File: config.mk
export PLATFORM = asap7
export DESIGN_NAME = filter_loader_5x5
export DESIGN_NICKNAME = d
export VERILOG_FILES = /design/src/rtl/cnn_pkg.sv /design/src/rtl/valid_delay_line.sv /design/src/rtl/filter_loader_5x5.sv
export SDC_FILE = /design/constraint.sdc
export NUM_CORES = 1
export LEC_CHECK = 0
export CAP_MARGIN = 40
export CORE_UTILIZATION = 60
export CORNER = TC
export DETAILED_ROUTE_END_ITERATION = 16
export DONT_BUFFER_PORTS = 1
export GPL_TIMING_DRIVEN = 0
export PLACE_DENSITY_LB_ADDON = 0.12
export SLEW_MARGIN = 20
export SYNTH_ARGS = -nofsm -noshare
export SYNTH_HDL_FRONTEND = slang
export SYNTH_SLANG_ARGS = --single-unit
File: constraint.sdc
# times in ps, capacitances in fF
create_clock -name clk -period 3700 [get_ports clk]
set_input_delay 370 -clock clk [delete_from_list [all_inputs] [get_ports clk]]
set_output_delay 370 -clock clk [all_outputs]
set_load 10 [all_outputs]
File: src/rtl/cnn_pkg.sv
// Shared CNN datapath types: filter geometry, the 5x5 filter array type and the
// loader FSM state encoding.
package cnn_pkg;

  localparam int K     = 5;
  localparam int NELEM = K * K;

  typedef shortint filter5x5_t [K-1:0][K-1:0];

  typedef enum logic [2:0] {
    IDLE,
    FETCH,
    DRAIN,
    PRESENT,
    WAIT_ACK,
    RELEASE
  } loader_state_t;

endpackage

File: src/rtl/valid_delay_line.sv
// Shift register that delays the memory-issue valid bit by the memory read latency,
// so a capture strobe emerges exactly when the matching read data is on the bus.
module valid_delay_line #(
  parameter int DEPTH = 1
) (
  input  logic clk,
  input  logic rst,
  input  logic vld_in,
  output logic vld_out
);

  logic [DEPTH-1:0] vld_q;
  logic [DEPTH-1:0] vld_d;

  always_comb begin
    vld_d    = '0;
    vld_d[0] = vld_in;
    for (int i = 1; i < DEPTH; i++) begin
      vld_d[i] = vld_q[i-1];
    end
  end

  always_ff @(posedge clk or posedge rst) begin
    if (rst) begin
      vld_q <= '0;
    end else begin
      vld_q <= vld_d;
    end
  end

  assign vld_out = vld_q[DEPTH-1];

endmodule

File: src/rtl/filter_loader_5x5.sv
// Fetches K*K signed weights row-major from weight memory, assembles them into the
// KxK filter array and hands it to the filter buffer with a read/finish handshake.
module filter_loader_5x5
  import cnn_pkg::*;
#(
  parameter int ADDR_W      = 16,
  parameter int MEM_LATENCY = 1
) (
  input  logic                     clk,
  input  logic                     rst,
  input  logic                     start,
  input  logic [ADDR_W-1:0]        base_addr,
  output logic                     mem_rd_en,
  output logic [ADDR_W-1:0]        mem_addr,
  input  logic signed [15:0]       mem_rdata,
  output logic                     read,
  input  logic                     finish,
  output filter5x5_t               output_filter,
  output logic                     busy,
  output logic                     done
);

  localparam int CNT_W = $clog2(NELEM);
  localparam int IDX_W = $clog2(K);

  loader_state_t     state_q, state_d;
  logic [ADDR_W-1:0] base_q, base_d;
  logic [CNT_W-1:0]  issue_q, issue_d;
  logic [IDX_W-1:0]  row_q, row_d;
  logic [IDX_W-1:0]  col_q, col_d;
  filter5x5_t        filt_q, filt_d;
  logic              done_q, done_d;
  logic              cap_vld;
  logic              cap_last;

  valid_delay_line #(
    .DEPTH (MEM_LATENCY)
  ) u_vld_delay (
    .clk     (clk),
    .rst     (rst),
    .vld_in  (mem_rd_en),
    .vld_out (cap_vld)
  );

  assign cap_last = cap_vld && (row_q == IDX_W'(K-1)) && (col_q == IDX_W'(K-1));

  // Capture side: write returning data at the (row, col) slot of the capture counter
  always_comb begin
    filt_d = filt_q;
    row_d  = row_q;
    col_d  = col_q;
    if (state_q == IDLE && start) begin
      row_d = '0;
      col_d = '0;
    end else if (cap_vld) begin
      filt_d[row_q][col_q] = mem_rdata;
      if (col_q == IDX_W'(K-1)) begin
        col_d = '0;
        row_d = row_q + IDX_W'(1);
      end else begin
        col_d = col_q + IDX_W'(1);
      end
    end
  end

  always_comb begin
    state_d   = state_q;
    base_d    = base_q;
    issue_d   = issue_q;
    done_d    = 1'b0;
    mem_rd_en = 1'b0;
    mem_addr  = '0;
    read      = 1'b0;
    busy      = (state_q != IDLE);
    unique case (state_q)
      IDLE: begin
        if (start) begin
          state_d = FETCH;
          base_d  = base_addr;
          issue_d = '0;
        end
      end
      FETCH: begin
        mem_rd_en = 1'b1;
        mem_addr  = base_q + ADDR_W'(issue_q);
        issue_d   = issue_q + CNT_W'(1);
        if (issue_q == CNT_W'(NELEM-1)) begin
          state_d = DRAIN;
          issue_d = '0;
        end
      end
      DRAIN: begin
        if (cap_last) state_d = PRESENT;
      end
      PRESENT: begin
        // A stale acknowledge from the previous hand-off must clear before read rises
        if (!finish) begin
          read    = 1'b1;
          state_d = WAIT_ACK;
        end
      end
      WAIT_ACK: begin
        read = 1'b1;
        if (finish) state_d = RELEASE;
      end
      RELEASE: begin
        if (!finish) begin
          state_d = IDLE;
          done_d  = 1'b1;
        end
      end
      default: state_d = IDLE;
    endcase
  end

  always_ff @(posedge clk or posedge rst) begin
    if (rst) begin
      state_q <= IDLE;
      base_q  <= '0;
      issue_q <= '0;
      row_q   <= '0;
      col_q   <= '0;
      filt_q  <= '{default: 16'sd0};
      done_q  <= 1'b0;
    end else begin
      state_q <= state_d;
      base_q  <= base_d;
      issue_q <= issue_d;
      row_q   <= row_d;
      col_q   <= col_d;
      filt_q  <= filt_d;
      done_q  <= done_d;
    end
  end

  assign output_filter = filt_q;
  assign done          = done_q;

endmodule

File: asap7_excerpts/config.mk
# Some lines of asap7/config.mk
# The design's config.mk overrides what is set with ?=.
export DONT_USE_CELLS          = *x1p*_ASAP7* *xp*_ASAP7*
export DONT_USE_CELLS          += SDF* ICG*
export IO_PLACER_H             ?= M4
export IO_PLACER_V             ?= M5
export PLACE_DENSITY ?= 0.60
export MIN_ROUTING_LAYER       ?= M2
export MIN_CLK_ROUTING_LAYER   ?= M4
export MAX_ROUTING_LAYER       ?= M7
File: asap7_excerpts/tech.lef
# Some lines of asap7/lef/asap7_tech_1x_201209.lef
LAYER M2
  TYPE ROUTING ;
  DIRECTION HORIZONTAL ;
  WIDTH 0.018 ;
  PITCH 0.045 0.036 ;
END M2
LAYER M3
  TYPE ROUTING ;
  DIRECTION VERTICAL ;
  PITCH 0.036 ;
  WIDTH 0.018 ;
END M3
LAYER M4
  TYPE ROUTING ;
  DIRECTION HORIZONTAL ;
  PITCH 0.048 ;
  WIDTH 0.024 ;
END M4
LAYER M5
  TYPE ROUTING ;
  DIRECTION VERTICAL ;
  PITCH 0.048 ;
  WIDTH 0.024 ;
END M5
LAYER M6
  TYPE ROUTING ;
  DIRECTION HORIZONTAL ;
  PITCH 0.064 ;
  WIDTH 0.032 ;
END M6
LAYER M7
  TYPE ROUTING ;
  DIRECTION VERTICAL ;
  PITCH 0.064 ;
  WIDTH 0.032 ;
  TYPE ROUTING ;
  DIRECTION VERTICAL ;
END M7
# Some lines of asap7/lef/asap7sc7p5t_28_R_1x_220121a.lef
SITE asap7sc7p5t
  CLASS CORE ;
  SIZE 0.054 BY 0.270 ;
END asap7sc7p5t
File: asap7_excerpts/setRC.tcl
# Some lines of asap7/setRC.tcl
# kohm/um and fF/um, for estimates until the routed wires are extracted.
set_layer_rc -layer M2 -resistance 4.62311E-02 -capacitance 1.84542E-01
set_layer_rc -layer M3 -resistance 3.63251E-02 -capacitance 1.53955E-01
set_layer_rc -layer M4 -resistance 2.03083E-02 -capacitance 1.89434E-01
set_layer_rc -layer M5 -resistance 1.93005E-02 -capacitance 1.71593E-01
set_layer_rc -layer M6 -resistance 1.18619E-02 -capacitance 1.76146E-01
set_layer_rc -layer M7 -resistance 1.25311E-02 -capacitance 1.47030E-01
set_wire_rc -signal -resistance 3.23151E-02 -capacitance 1.73323E-01
set_wire_rc -clock -resistance 5.13971E-02 -capacitance 1.44549E-01
File: asap7_excerpts/cells.lib
/* Parts of the Liberty data used for synthesis and timing (excerpt, values as in the source).
   Cells: for some kinds of gate, the type with the most instances after synthesis (run 1). Some
   cells of the worst setup path after layout (run 1) are included. Some of that path's arcs have
   their delay table, in full. Where several tables fit an arc's edges, the slowest sets its delay;
   tables that set no delay on this path are left out. Further tables are examples, with their first
   few index points only. All files have the units and conditions of the first. Everything else is
   left out. */
/* asap7/lib/NLDM/asap7sc7p5t_AO_RVT_TT_nldm_211120.lib.gz */
library (asap7sc7p5t_AO_RVT_TT_nldm_211120) {
  delay_model : table_lookup;
  capacitive_load_unit (1,ff);
  leakage_power_unit : "1pW";
  time_unit : "1ps";
  voltage_unit : "1V";
  nom_temperature : 25;
  nom_voltage : 0.7;
  operating_conditions (PVT_0P7V_25C) {
    process : 1;
    temperature : 25;
    voltage : 0.7;
  }
  lu_table_template (delay_template_7x7_x1) {
    variable_1 : input_net_transition;
    variable_2 : total_output_net_capacitance;
  }
  cell (AO21x1_ASAP7_75t_R) {
    area : 0.08748;
    pin (Y) {
      direction : output;
      function : "(A1 * A2) + (B)";
      timing () {
        related_pin : "B";
        timing_sense : positive_unate;
        timing_type : combinational;
        when : "(!A1 * A2)";
        cell_rise (delay_template_7x7_x1) {
          index_1 ("5, 10, 20, 40, 80, 160, 320");
          index_2 ("0.72, 1.44, 2.88, 5.76, 11.52, 23.04, 46.08");
          values ( \
            "13.7514, 16.8361, 22.6744, 34.1131, 56.8478, 102.229, 192.947", \
            "15.5146, 18.6053, 24.4576, 35.9069, 58.6537, 104.035, 194.757", \
            "18.483, 21.5831, 27.4473, 38.9215, 61.6826, 107.088, 197.803", \
            "22.6296, 25.7789, 31.7062, 43.225, 65.9805, 111.4, 202.116", \
            "28.2606, 31.4882, 37.377, 48.9099, 71.7842, 117.224, 207.939", \
            "35.554, 38.9825, 44.9759, 56.4801, 79.2972, 124.937, 215.767", \
            "44.4972, 48.3504, 54.6345, 66.1689, 88.9844, 134.457, 225.524" \
          );
        }
      }
    }
    pin (A1) {
      direction : input;
      capacitance : 0.556025;
      rise_capacitance : 0.556025;
      fall_capacitance : 0.547479;
    }
    pin (A2) {
      direction : input;
      capacitance : 0.57002;
      rise_capacitance : 0.57002;
      fall_capacitance : 0.56961;
    }
    pin (B) {
      direction : input;
      capacitance : 0.570737;
      rise_capacitance : 0.56451;
      fall_capacitance : 0.570737;
    }
  }
}
/* asap7/lib/NLDM/asap7sc7p5t_INVBUF_RVT_TT_nldm_220122.lib.gz */
library (asap7sc7p5t_INVBUF_RVT_TT_nldm_211120) {
  cell (BUFx2_ASAP7_75t_R) {
    area : 0.0729;
    leakage_power () {
      value : 136.426;
    }
    pin (Y) {
      direction : output;
      function : "A";
    }
    pin (A) {
      direction : input;
      capacitance : 0.534279;
      rise_capacitance : 0.534279;
      fall_capacitance : 0.53423;
    }
  }
  cell (INVx1_ASAP7_75t_R) {
    area : 0.04374;
    leakage_power () {
      value : 51.1588;
    }
    pin (Y) {
      direction : output;
      function : "!A";
    }
    pin (A) {
      direction : input;
      capacitance : 0.619928;
      rise_capacitance : 0.619928;
      fall_capacitance : 0.619647;
    }
  }
}
/* asap7/lib/NLDM/asap7sc7p5t_OA_RVT_TT_nldm_211120.lib.gz */
library (asap7sc7p5t_OA_RVT_TT_nldm_211120) {
  power_lut_template (power_template_7x7_x1) {
    variable_1 : input_transition_time;
    variable_2 : total_output_net_capacitance;
  }
  cell (OA21x2_ASAP7_75t_R) {
    area : 0.10206;
    leakage_power () {
      value : 177.822;
    }
    pin (Y) {
      direction : output;
      function : "(A1 * B) + (A2 * B)";
      internal_power () {
        related_pin : "B";
        when : "(!A1 * A2)";
        rise_power (power_template_7x7_x1) {
          index_1 ("5, 10");
          index_2 ("1.44, 2.88");
          values ( \
            "0.171632, 0.179926", \
            "0.167973, 0.176017" \
          );
        }
      }
    }
    pin (A1) {
      direction : input;
      capacitance : 0.554684;
      rise_capacitance : 0.547145;
      fall_capacitance : 0.554684;
    }
    pin (A2) {
      direction : input;
      capacitance : 0.584891;
      rise_capacitance : 0.583924;
      fall_capacitance : 0.584891;
    }
    pin (B) {
      direction : input;
      capacitance : 0.572654;
      rise_capacitance : 0.572654;
      fall_capacitance : 0.565111;
    }
  }
}
/* asap7/lib/NLDM/asap7sc7p5t_SEQ_RVT_TT_nldm_220123.lib */
library (asap7sc7p5t_SEQ_RVT_TT_nldm_220123) {
  power_lut_template (passive_power_template_7x1) {
    variable_1 : input_transition_time;
  }
  cell (DFFASRHQNx1_ASAP7_75t_R) {
    area : 0.37908;
    leakage_power () {
      value : 288.555;
    }
    pin (QN) {
      direction : output;
      function : "IQN";
    }
    pin (CLK) {
      direction : input;
      capacitance : 0.462899;
      rise_capacitance : 0.462899;
      fall_capacitance : 0.461096;
      internal_power () {
        when : "(!D * !RESETN * !SETN * !QN)";
        rise_power (passive_power_template_7x1) {
          index_1 ("5, 10");
          values ( \
            "0.267014, 0.264108" \
          );
        }
      }
    }
    pin (D) {
      direction : input;
      capacitance : 0.561679;
      rise_capacitance : 0.561679;
      fall_capacitance : 0.558755;
    }
    pin (RESETN) {
      direction : input;
      capacitance : 0.73979;
      rise_capacitance : 0.73979;
      fall_capacitance : 0.737324;
    }
    pin (SETN) {
      direction : input;
      capacitance : 1.07945;
      rise_capacitance : 1.07724;
      fall_capacitance : 1.07945;
    }
    ff (IQN,IQNN) {
      clear : "!SETN";
      clocked_on : "CLK";
      next_state : "!D";
      preset : "!RESETN";
    }
  }
}
/* asap7/lib/NLDM/asap7sc7p5t_SIMPLE_RVT_TT_nldm_211120.lib.gz */
library (asap7sc7p5t_SIMPLE_RVT_TT_nldm_211120) {
  lu_table_template (delay_template_7x7_x1) {
    variable_1 : input_net_transition;
    variable_2 : total_output_net_capacitance;
  }
  cell (AND4x1_ASAP7_75t_R) {
    area : 0.10206;
    pin (Y) {
      direction : output;
      function : "(A * B * C * D)";
      timing () {
        related_pin : "D";
        timing_sense : positive_unate;
        timing_type : combinational;
        cell_rise (delay_template_7x7_x1) {
          index_1 ("5, 10, 20, 40, 80, 160, 320");
          index_2 ("0.72, 1.44, 2.88, 5.76, 11.52, 23.04, 46.08");
          values ( \
            "29.5886, 33.749, 40.7354, 53.0173, 76.1411, 121.677, 212.504", \
            "30.4969, 34.6569, 41.6379, 53.9234, 77.0467, 122.586, 213.414", \
            "32.0554, 36.2086, 43.1849, 55.4628, 78.6047, 124.145, 214.974", \
            "34.6562, 38.8643, 45.865, 58.1706, 81.3226, 126.866, 217.701", \
            "38.5655, 42.8539, 50.0161, 62.5208, 85.8363, 131.424, 222.226", \
            "44.3207, 48.7929, 56.1568, 68.806, 92.2608, 138.17, 229.015", \
            "52.2976, 57.1565, 64.9363, 77.9742, 101.703, 147.589, 238.849" \
          );
        }
      }
    }
    pin (A) {
      direction : input;
      capacitance : 0.59462;
      rise_capacitance : 0.593463;
      fall_capacitance : 0.59462;
    }
    pin (B) {
      direction : input;
      capacitance : 0.552521;
      rise_capacitance : 0.552521;
      fall_capacitance : 0.541169;
    }
    pin (C) {
      direction : input;
      capacitance : 0.549304;
      rise_capacitance : 0.549304;
      fall_capacitance : 0.53609;
    }
    pin (D) {
      direction : input;
      capacitance : 0.567779;
      rise_capacitance : 0.567779;
      fall_capacitance : 0.554802;
    }
  }
  cell (NAND2x1_ASAP7_75t_R) {
    area : 0.08748;
    leakage_power () {
      value : 91.2355;
    }
    pin (Y) {
      direction : output;
      function : "(!A) + (!B)";
    }
    pin (A) {
      direction : input;
      capacitance : 0.990183;
      rise_capacitance : 0.990183;
      fall_capacitance : 0.953971;
    }
    pin (B) {
      direction : input;
      capacitance : 0.990331;
      rise_capacitance : 0.988843;
      fall_capacitance : 0.990331;
    }
  }
}
# Word level (Yosys, flattened, before mapping)
# Cells that the tools add are included.
[op_classes] addsub=4 order_cmp=4 eq_ne=14 mux=26 bitwise=1 n_reduce_logical=15
[op_table] cell="bitwise mux 400 bit" n=1
[op_table] cell="demux 80 bit (select 3 bit)" n=1
[op_table] cell="2-to-1 mux 80 bit" n=1
[op_table] cell="demux 16 bit (select 3 bit)" n=1
[op_table] cell="2-to-1 mux 3 bit" n=12
[op_table] cell="2-to-1 mux 16 bit" n=2
[op_table] cell="one-hot mux 3 bit (6 select lines)" n=1
[op_table] cell="adder 16 x 5 -> 16 bit" n=1
[op_table] cell="equality test 3 bit (second input constant)" n=4
[op_table] cell="inequality test 2 bit (second input constant)" n=6
[op_table] cell="2-to-1 mux 5 bit" n=2
[op_table] cell="one-hot mux 5 bit (2 select lines)" n=1
[op_table] cell="less-than comparator 3 x 4 -> 1 bit (second input constant)" n=2
[op_table] cell="AND reduction 2 bit" n=4
[op_table] cell="adder 3 x 1 -> 3 bit (second input constant)" n=2
[op_table] cell="equality test 3 x 2 -> 1 bit (second input constant)" n=2
[op_table] cell="greater-or-equal comparator 3 x 1 -> 1 bit (second input constant)" n=2
[op_table] cell="AND reduction 6 bit" n=1
[op_table] cell="nonzero test 2 bit" n=3
[op_table] cell="adder 5 x 1 -> 5 bit (second input constant)" n=1
[op_table] cell="equality test 5 bit (second input constant)" n=1
[op_table] cell="logical AND 1 bit" n=5
[op_table] cell="equality test 3 x 1 -> 1 bit (second input constant)" n=1
[op_table] cell="zero test 3 bit" n=1
[op_table] cell="other kinds (4)" n=6
[totals] reg_bits=432 input_bits=36 elab_cells=96

# Longest topological paths before layout
# Gate-level depths: netlist (run 1).
[logic_depth] word_depth=7 depth_mapped=9

# Hierarchy
# A second synthesis (run 1) with hierarchy kept.
[unflattened] hier_cells=2004 hier_area_um2=292.927
[by_module_without_submodules] mod="filter_loader_5x5" n_inst=1 cells_per_inst=2000 area_each_um2=292.358 seq_area_each_um2=163.383
[by_module_without_submodules] mod="valid_delay_line" n_inst=1 cells_per_inst=4 area_each_um2=0.569 seq_area_each_um2=0.379

# Worst setup path after synthesis (run 1)
# No wires, ideal clock.
[synth_timing] path_kind="input-to-output" startpoint="in finish" endpoint="out read" t_arrival_ps=462.4 t_required_ps=3330.0 slack_ps=2867.6 path_stages=3 path_buffers=0 path_cell_list="INVx1 AND4x1 AO21x1"
[synth_between] elab_chain_len=2
[synth_rtl] element="start: declaration" line_no="filter_loader_5x5.sv:17" source="input logic finish,"
[synth_rtl] element="2-to-1 mux 1 bit" line_no="filter_loader_5x5.sv:97" source="if (!finish) begin"
[synth_rtl] element="one-hot mux 1 bit (2 select lines)" line_no="filter_loader_5x5.sv:75" source="unique case (state_q)"
[synth_rtl] element="end: declaration" line_no="filter_loader_5x5.sv:16" source="output logic read,"
# Every way passes these cells.

# Final worst setup path (run 1)
# Ends and elaborated chain as after synthesis.

# Cells and area after synthesis (run 1), for the excerpt's cell types
[synth_cell_usage] lib_cell="DFFASRHQNx1" n=432 area_um2=163.763
[synth_cell_usage] lib_cell="INVx1" n=423 area_um2=18.502
[synth_cell_usage] lib_cell="NAND2x1" n=422 area_um2=36.917
[synth_cell_usage] lib_cell="OA21x2" n=420 area_um2=42.865
[synth_cell_usage] lib_cell="BUFx2" n=77 area_um2=5.613
[synth_cell_usage] lib_cell="AO21x1" n=16 area_um2=1.400
[synth_cell_usage] lib_cell="AND4x1" n=3 area_um2=0.306
[synth_cell_usage] lib_cell="types not in the excerpt (25)" n=203 area_um2=21.185
[synth_cell_usage] lib_cell="total" n=1996 area_um2=290.550

# Cell delays on the worst setup path of the routed design (run 1)
# With extracted wires. A load is pins plus wire; the timer also models wire resistance, so a delay can differ from the table's value at that load.
[layout_path_start] path_kind="input-to-output" input_arrival_ps=370.0
[layout_arcs] lib_cell="INVx1" arc="A -> Y" edges="fall -> rise" input_wire_delay_ps=0.3 in_slew_ps=1.1 fanout=2 load_fF=1.27 cell_delay_ps=7.7
[layout_arcs] lib_cell="AND4x1" arc="D -> Y" edges="rise -> rise" input_wire_delay_ps=0.0 in_slew_ps=13.2 fanout=1 load_fF=0.73 cell_delay_ps=31.1
[layout_arcs] lib_cell="AO21x1" arc="B -> Y" edges="rise -> rise" input_wire_delay_ps=0.1 in_slew_ps=14.8 fanout=2 load_fF=11.19 cell_delay_ps=57.3
[layout_path_end] t_arrival_ps=469.0 t_required_ps=3330.0 slack_ps=2861.0

==> results of run 1 <==
critical path, cell delays in order:
cell    delay, ps
INVx1           8
AND4x1         31
AO21x1         57
metrics by stage:
stage / utilization [%] / instances / power [W] / setup slack (ps) / cell area, um2
after floorplan: - / 2427 / 0.0004098 / 2126 / 309.4
after global placement: 65.35 / 2589 / 0.0004287 / 1829 / 314.1
after detailed placement: 66.16 / 2598 / 0.0004280 / 2862 / 318.0
after CTS: 68.14 / 2640 / 0.0005235 / 2862 / 327.5
after global routing: 68.14 / 2640 / 0.0005354 / 2859 / 327.5
final: 68.14 / 2640 / 0.0005234 / 2861 / 327.5
state kept, by name, indices dropped and copies added (netlist names):
signal and cells:
u_vld_delay.vld_out 1, done 1, row_q 3, base_q 16, col_q 3, output_filter 400, state_q 3, issue_q 5
layout make-up:
| class | instances | area, um2 | share of cell area, % |
|---|---|---|---|
| sequential | 432 | 163.8 | 50.00 |
| multi-input combinational | 1000 | 96.13 | 29.35 |
| tie | 432 | 18.90 | 5.769 |
| inverter | 423 | 18.55 | 5.663 |
| buffer | 140 | 12.12 | 3.699 |
| clock buffer | 29 | 8.077 | 2.466 |
| tap | 162 | 4.724 | 1.442 |
| timing repair buffer | 9 | 3.820 | 1.166 |
| clock inverter | 13 | 1.443 | 0.4407 |
layer usage:
metal | up-vias | routed length [um] | GRT usage, %
M2 | 10910 | 2336 | 33.92
M6 | 0 | 0 | 0
M7 | - | 0 | 0
M1 | 6481 | - | -
M4 | 296 | 1120 | 5.669
M3 | 1814 | 3615 | 30.74
M5 | 0 | 225 | 2.494
how the worst max path moves through the flow:
stage | startpoint | to | slack [ps] | depth (start not counted)
6_report | finish | read | 2861 | 3
4_1_cts | finish | read | 2862 | 3
5_1_grt | finish | read | 2859 | 3
3_3_place_gp | rst | state_q[2] | 1829 | 1
2_1_floorplan | rst | base_q[0] | 2126 | 1
3_5_place_dp | finish | read | 2862 | 3
where the power goes:
group	switching, W	internal, W
registers	0.0000262	0.000162
clock network	0.0000493	0.0000479
logic	0.000170	0.0000680
total	0.000246	0.000278
cell families (layout without fill, tap and decap cells):
logic type	after synthesis	count (layout)	synth area share, %
DFF	432	432	56.36
xor gates and xnor gates	17	17	0.9384
buffers and inverters	563	614	10.54
other	1	432	0.01505
and+or+nand+nor	528	528	16.07
adders and majority gates	3	3	0.1606
AOI/OAI and AO/OA	452	452	15.92
cell usage in the layout (no fill, tap or decap), types with 13 or more instances in the layout:
master | Yosys | routed
AND2x2 | 22 | 22
AND3x1 | 13 | 13
AO21x1 | 16 | 16
BUFx16f | 0 | 21
BUFx2 | 77 | 77
BUFx3 | 43 | 43
BUFx6f | 14 | 14
DFFASRHQNx1 | 432 | 432
INVx1 | 423 | 422
NAND2x1 | 422 | 422
OA21x2 | 420 | 420
OR2x2 | 24 | 24
OR3x1 | 21 | 21
TIEHIx1 | 1 | 432
==> summary.md, run 1 <==
| Metric | Value |
|---|---|
| Outcome | finished, final reports clean |
| Root buffer cell | BUFx8 |
| Period utilization | 22.68% |
| Largest net degree at the start of global routing | 51 |
| Area grow syn2layout | 12.72% |
| Post-synth top cells | 432 x DFFASRHQNx1, 423 x INVx1, 422 x NAND2x1 |
| # nets final | 2498 |
| Synth cell types | 32 |
| Die width | 24.01 um |
| WP data arrival | 469 ps |
| Die area | 576.2 um2 |
| N_diodes | 0 |
| Tmin final | 839.0 ps |
| Clock latency on the worst-skew pair | 97 ps |
| Reg2Reg Depth | 7 |
| Max FO, Critical Path | 4 |
| CTS tree | built |
| Initial drt markers | 438 |
| Flip-flop and latch count after synthesis | 432 |
| Cell taking the most area after synthesis | DFFASRHQNx1 |
| Num ports | 456 |
| Maximum clock rate | 1192 MHz |
| GRT overflow | 0 |
| Min-Delay Endpoint | output_filter[242] |
| WL per Instance | 2.764 um |
| DR vias/cell | 7.385 |
| Fill cell count | 2458 |
| Synth area leaders | DFFASRHQNx1 56%, OA21x2 15%, NAND2x1 13%, INVx1 6.4%, BUFx2 1.9% |
| Max-slew violation count | 0 |
| Die height | 24.01 um |
| Number of routed nets with antenna violations | 0 |
| Fraction of layout cells with a size suffix above 1 | 27.52% |
| Clock Sinks | 432 |
| Clk buf depth | 3 |
| Router iterations before antenna repair | 4 |
| Crit Path Category | in2out |
| Top cell type's share of synthesized area | 56.36% |
| Post-Synthesis Mean Instance Area | 0.1456 um2 |
| Register area share after synthesis | 56.36% |
| First-pass GRT wire length | 10.63 mm |
| DP HPWL | 5.308 mm |
| CP Capture Type | output pin |
| Worst slew pin tran | 119.4 ps |
| Final setup violation count | 0 |
| Hold slack final | 69.97 ps |
| Max transition margin | 62.67% |
| Core Footprint | 480.7 um2 |
| Cell row count | 81 |
| Hold Crit Class | reg2reg |
| HP Start | output_filter[242] |
| Worst clock skew | 11.44 ps |
| DRC violations left | 0 |
| Post-synth ARST share | 100.0% |
| Clk slew on worst S/H paths | 20 ps |
| Reg2reg end | output_filter[1] |
| Setup TNS | 0 ps |
| Initial Utilization | 60.45% |
| VDD IR max | 1.332 mV |
| Power per cell area | 1598 mW/mm2 |
| Gp weighted congestion | 0.5818 |
| Resized Gates After CTS | 0 |
| PortBufs | 0 |
| Worst Hold Depth | 2 |
| Worst EP required | 3330 ps |
| Cells after synthesis | 1996 |
| Vias | 19500 |
| Post-synth top flop | DFFASRHQNx1 |
| CP Launch Type | primary input |
| Unrepaired setup endpoints after global routing | no |
| GRT Util Overall | 14.77% |
| Post-CTS Hold Buffers | 0 |
| Most numerous cell in the Yosys netlist | DFFASRHQNx1 |
| Lkg Pwr | 207.9 nW |
| Final Hold Fails | 0 |
| Post-CTS Setup Bufs | 0 |
| Number of CTS-inserted buffers | 23 |
| Htree depth | 1 |
| Reg-to-reg startpoint | col_q[0] |
| Yosys warning count | 1 |
| Vias in the first global route | 17120 |
| R2r setup slk | 3348 ps |
| Synthesized cell area | 290.6 um2 |
| Routed wire length | 7.298 mm |
| Max-cap violations | 0 |
No activity file was read; power rests on OpenSTA's default activity.
==> run 2: changes to the inputs <==
--- a/config.mk
+++ b/config.mk
@@ -6,7 +6,7 @@
 export NUM_CORES = 1
 export LEC_CHECK = 0
 export CAP_MARGIN = 40
-export CORE_UTILIZATION = 60
+export CORE_UTILIZATION = 57
 export CORNER = TC
 export DETAILED_ROUTE_END_ITERATION = 16
 export DONT_BUFFER_PORTS = 1
==> constraint.sdc (replaced) <==
# times in ps, capacitances in fF
create_clock -name clk -period 737 [get_ports clk]
set_input_delay 73.7 -clock clk [delete_from_list [all_inputs] [get_ports clk]]
set_output_delay 73.7 -clock clk [all_outputs]
set_load 10 [all_outputs]
==> run 2 against run 1 <==
Net effect:
- die area increased by 4.8%
- cell count increased by 1.9%
- sequential power increased to 5.0 times the previous value
- worst hold slack got worse by 66 ps
- cell area increased by 0.65%
- non-clock buffer count increased by 48
- sequential share of layout area decreased by 0.32 points
- global-route usage decreased by 0.25 points
- critical path type is now reg2out
- critical endpoint is now mem_addr[5]
==> summary.md, run 2 (synthesis results as in run 1) <==
| Metric | Value |
|---|---|
| Outcome | finished, final reports clean (unchanged) |
| Slowest-stage cell, CP | DFFASRHQNx1 (was AO21x1) |
| Lkg Pwr | 209.1 nW (was 207.9 nW) |
| VDD IR max | 3.372 mV (was 1.332 mV) |
| WL per Instance | 2.777 um (was 2.764 um) |
| Max-cap violations | 0 (unchanged) |
| Die area | 604.0 um2 (was 576.2 um2) |
| DP HPWL | 5.283 mm (was 5.308 mm) |
| Worst clock skew | 11.54 ps (was 11.44 ps) |
| # nets final | 2546 (was 2498) |
| Max FO, Critical Path | 11 (was 4) |
| M4 usage | 5.398% (was 5.669%) |
| Hold slack final | 3.859 ps (was 69.97 ps) |
| DRC violations left | 0 (unchanged) |
| Number of routed nets with antenna violations | 0 (unchanged) |
| Root buffer cell | BUFx8 (unchanged) |
| Power per cell area | 8039 mW/mm2 (was 1598 mW/mm2) |
| Worst slew pin tran | 188.2 ps (was 119.4 ps) |
| Htree depth | 1 (unchanged) |
| Util after Layout | 65.32% (was 68.14%) |
| Vias in the first global route | 17480 (was 17120) |
| Area grow syn2layout | 13.45% (was 12.72%) |
| Fraction of layout cells with a size suffix above 1 | 28.87% (was 27.52%) |
| Critical path origin | state_q[1] (was finish) |
| Max reg flops | 400 (unchanged) |
| Maximum clock rate | 2037 MHz |
| Crit Path Category | reg2out (was in2out) |
| Post-CTS Setup Bufs | 0 (unchanged) |
| Gp weighted congestion | 0.5845 (was 0.5818) |
| Hold Crit Class | in2async (was reg2reg) |
| Vias | 19990 (was 19500) |
| GRT Util Overall | 14.52% (was 14.77%) |
| Period utilization | 66.62% |
| CTS tree | built (unchanged) |
| N_diodes | 0 (unchanged) |
| Initial drt markers | 445 (was 438) |
| Clk buf depth | 3 (unchanged) |
| Reg-to-reg startpoint | state_q[1] (was col_q[0]) |
| Num ports | 456 (unchanged) |
| CP Capture Type | output pin (unchanged) |
| Resized Gates After CTS | 0 (unchanged) |
| Busiest grt layer | M2 (unchanged) |
| Clock Sinks | 432 (unchanged) |
| Max transition margin | 41.20% (was 62.67%) |
| Clk slew on worst S/H paths | 21 ps (was 20 ps) |
| M2 usage | 33.91% (was 33.92%) |
| Placement Setup Slack | 351.6 ps (was 2862 ps) |
| Final setup violation count | 0 (unchanged) |
| Worst EP required | 663 ps (was 3330 ps) |
| PnR worst setup slack | 246.0 ps (was 2861 ps) |
| CP Launch Type | register (was primary input) |
| GRT overflow | 0 (unchanged) |
| Number of CTS-inserted buffers | 23 (unchanged) |
| Initial Utilization | 57.58% (was 60.45%) |
| Final Hold Fails | 0 (unchanged) |
| Die height | 24.58 um (was 24.01 um) |
| Cell row count | 83 (was 81) |
| Die width | 24.58 um (was 24.01 um) |
| Unrepaired setup endpoints after global routing | no (unchanged) |
| CP max stage delay | 61 ps (was 57 ps) |
| CP cell instances | BUFx6f, INVx1, OR3x1, INVx1, BUFx2, BUFx2, AND2x2 (was INVx1, AND4x1, AO21x1) |
| Global Route M3 Usage | 29.43% (was 30.74%) |
| Overall Power | 0.002650 W (was 0.0005234 W) |
| WP data arrival | 417 ps (was 469 ps) |
| Largest net degree at the start of global routing | 90 (was 51) |
| Fill cell count | 2699 (was 2458) |
| Most frequent cells in the layout | 432 x DFFASRHQNx1, 432 x TIEHIx1, 422 x INVx1, 422 x NAND2x1, 420 x OA21x2 (unchanged) |
| PortBufs | 0 (unchanged) |
| DR vias/cell | 7.429 (was 7.385) |
| Max-slew violation count | 0 (unchanged) |
| Tmin final | 491.0 ps |
| Clock latency on the worst-skew pair | 97 ps (about the same) |
| First-pass GRT wire length | 10.93 mm (was 10.63 mm) |
| Routed wire length | 7.474 mm (was 7.298 mm) |
| Router iterations before antenna repair | 6 (was 4) |
| Core Footprint | 504.6 um2 (was 480.7 um2) |
[run 2: changes by cell type in the layout (fill, tap and decap cells not counted)]
cell          before  now
INVx4              5    2
BUFx10             3    4
BUFx16f           21   20
BUFx2             77  132
CKINVDCx5p33       1    0
INVx3              4    2
BUFx24             8    5
INVx8              1    2
[run 2: cell type report]
class                           instances  area, um2  share of cell area, %
Timing Repair Buffer                   57      5.978                  1.814
Tie cell                              432      18.90                  5.732
Buffer                                140      12.12                  3.676
Clock buffer                           33      8.500                  2.579
Clock inverter                          8     0.8019                 0.2433
Tap cell                              166      4.841                  1.469
Multi-Input combinational cell       1000      96.13                  29.16
Sequential cell                       432      163.8                  49.68
Inverter                              423      18.60                  5.644
[run 2: worst paths after layout]
| kind | endpoint | slack, ps | cells after the start |
|---|---|---|---|
| max | mem_addr[5] | 246 | 7 |
| min | output_filter[118] | 4 | 3 |
| max reg2reg | output_filter[100] | 389 | 9 |
| min reg2reg | output_filter[269] | 70 | 2 |
| max in group asynchronous | output_filter[273] | 533 | 5 |
| min in group clk | output_filter[102] | 6 | 2 |
[run 2: critical path: cells and delay by family (launching register included)]
family | cells | cell delay (ps)
simple gates | 2 | 99
flops | 1 | 61
buf+inv | 5 | 153
[run 2: routing by layer]
metal	wire, um	up-vias
M7	0	-
M6	0	0
M5	265	0
M4	1115	328
M3	3616	1765
M2	2475	11320
M1	-	6576
[run 2: metrics by stage]
stage	cell area [um2]	setup TNS, ps	instances
4_1_cts	329.6	0	2691
6_report	329.6	0	2691
2_1_floorplan	309.4	0	2427
3_5_place_dp	316.5	0	2598
5_1_grt	329.6	0	2691
3_3_place_gp	314.3	-34684	2593
[run 2: power by group]
group / internal, W / leakage, nW / switching [W]
combinational: 0.000353 / 117 / 0.000863
clock: 0.000247 / 14.1 / 0.000244
sequential: 0.000812 / 78.0 / 0.000131
total: 0.00141 / 209 / 0.00124
[run 2: what timing repair did]
| action | CTS | global route |
|---|---|---|
| hold endpoints to repair | 137 | 0 |
| hold buffers | 52 | 0 |
| endpoints found under the setup margin | 0 | 0 |
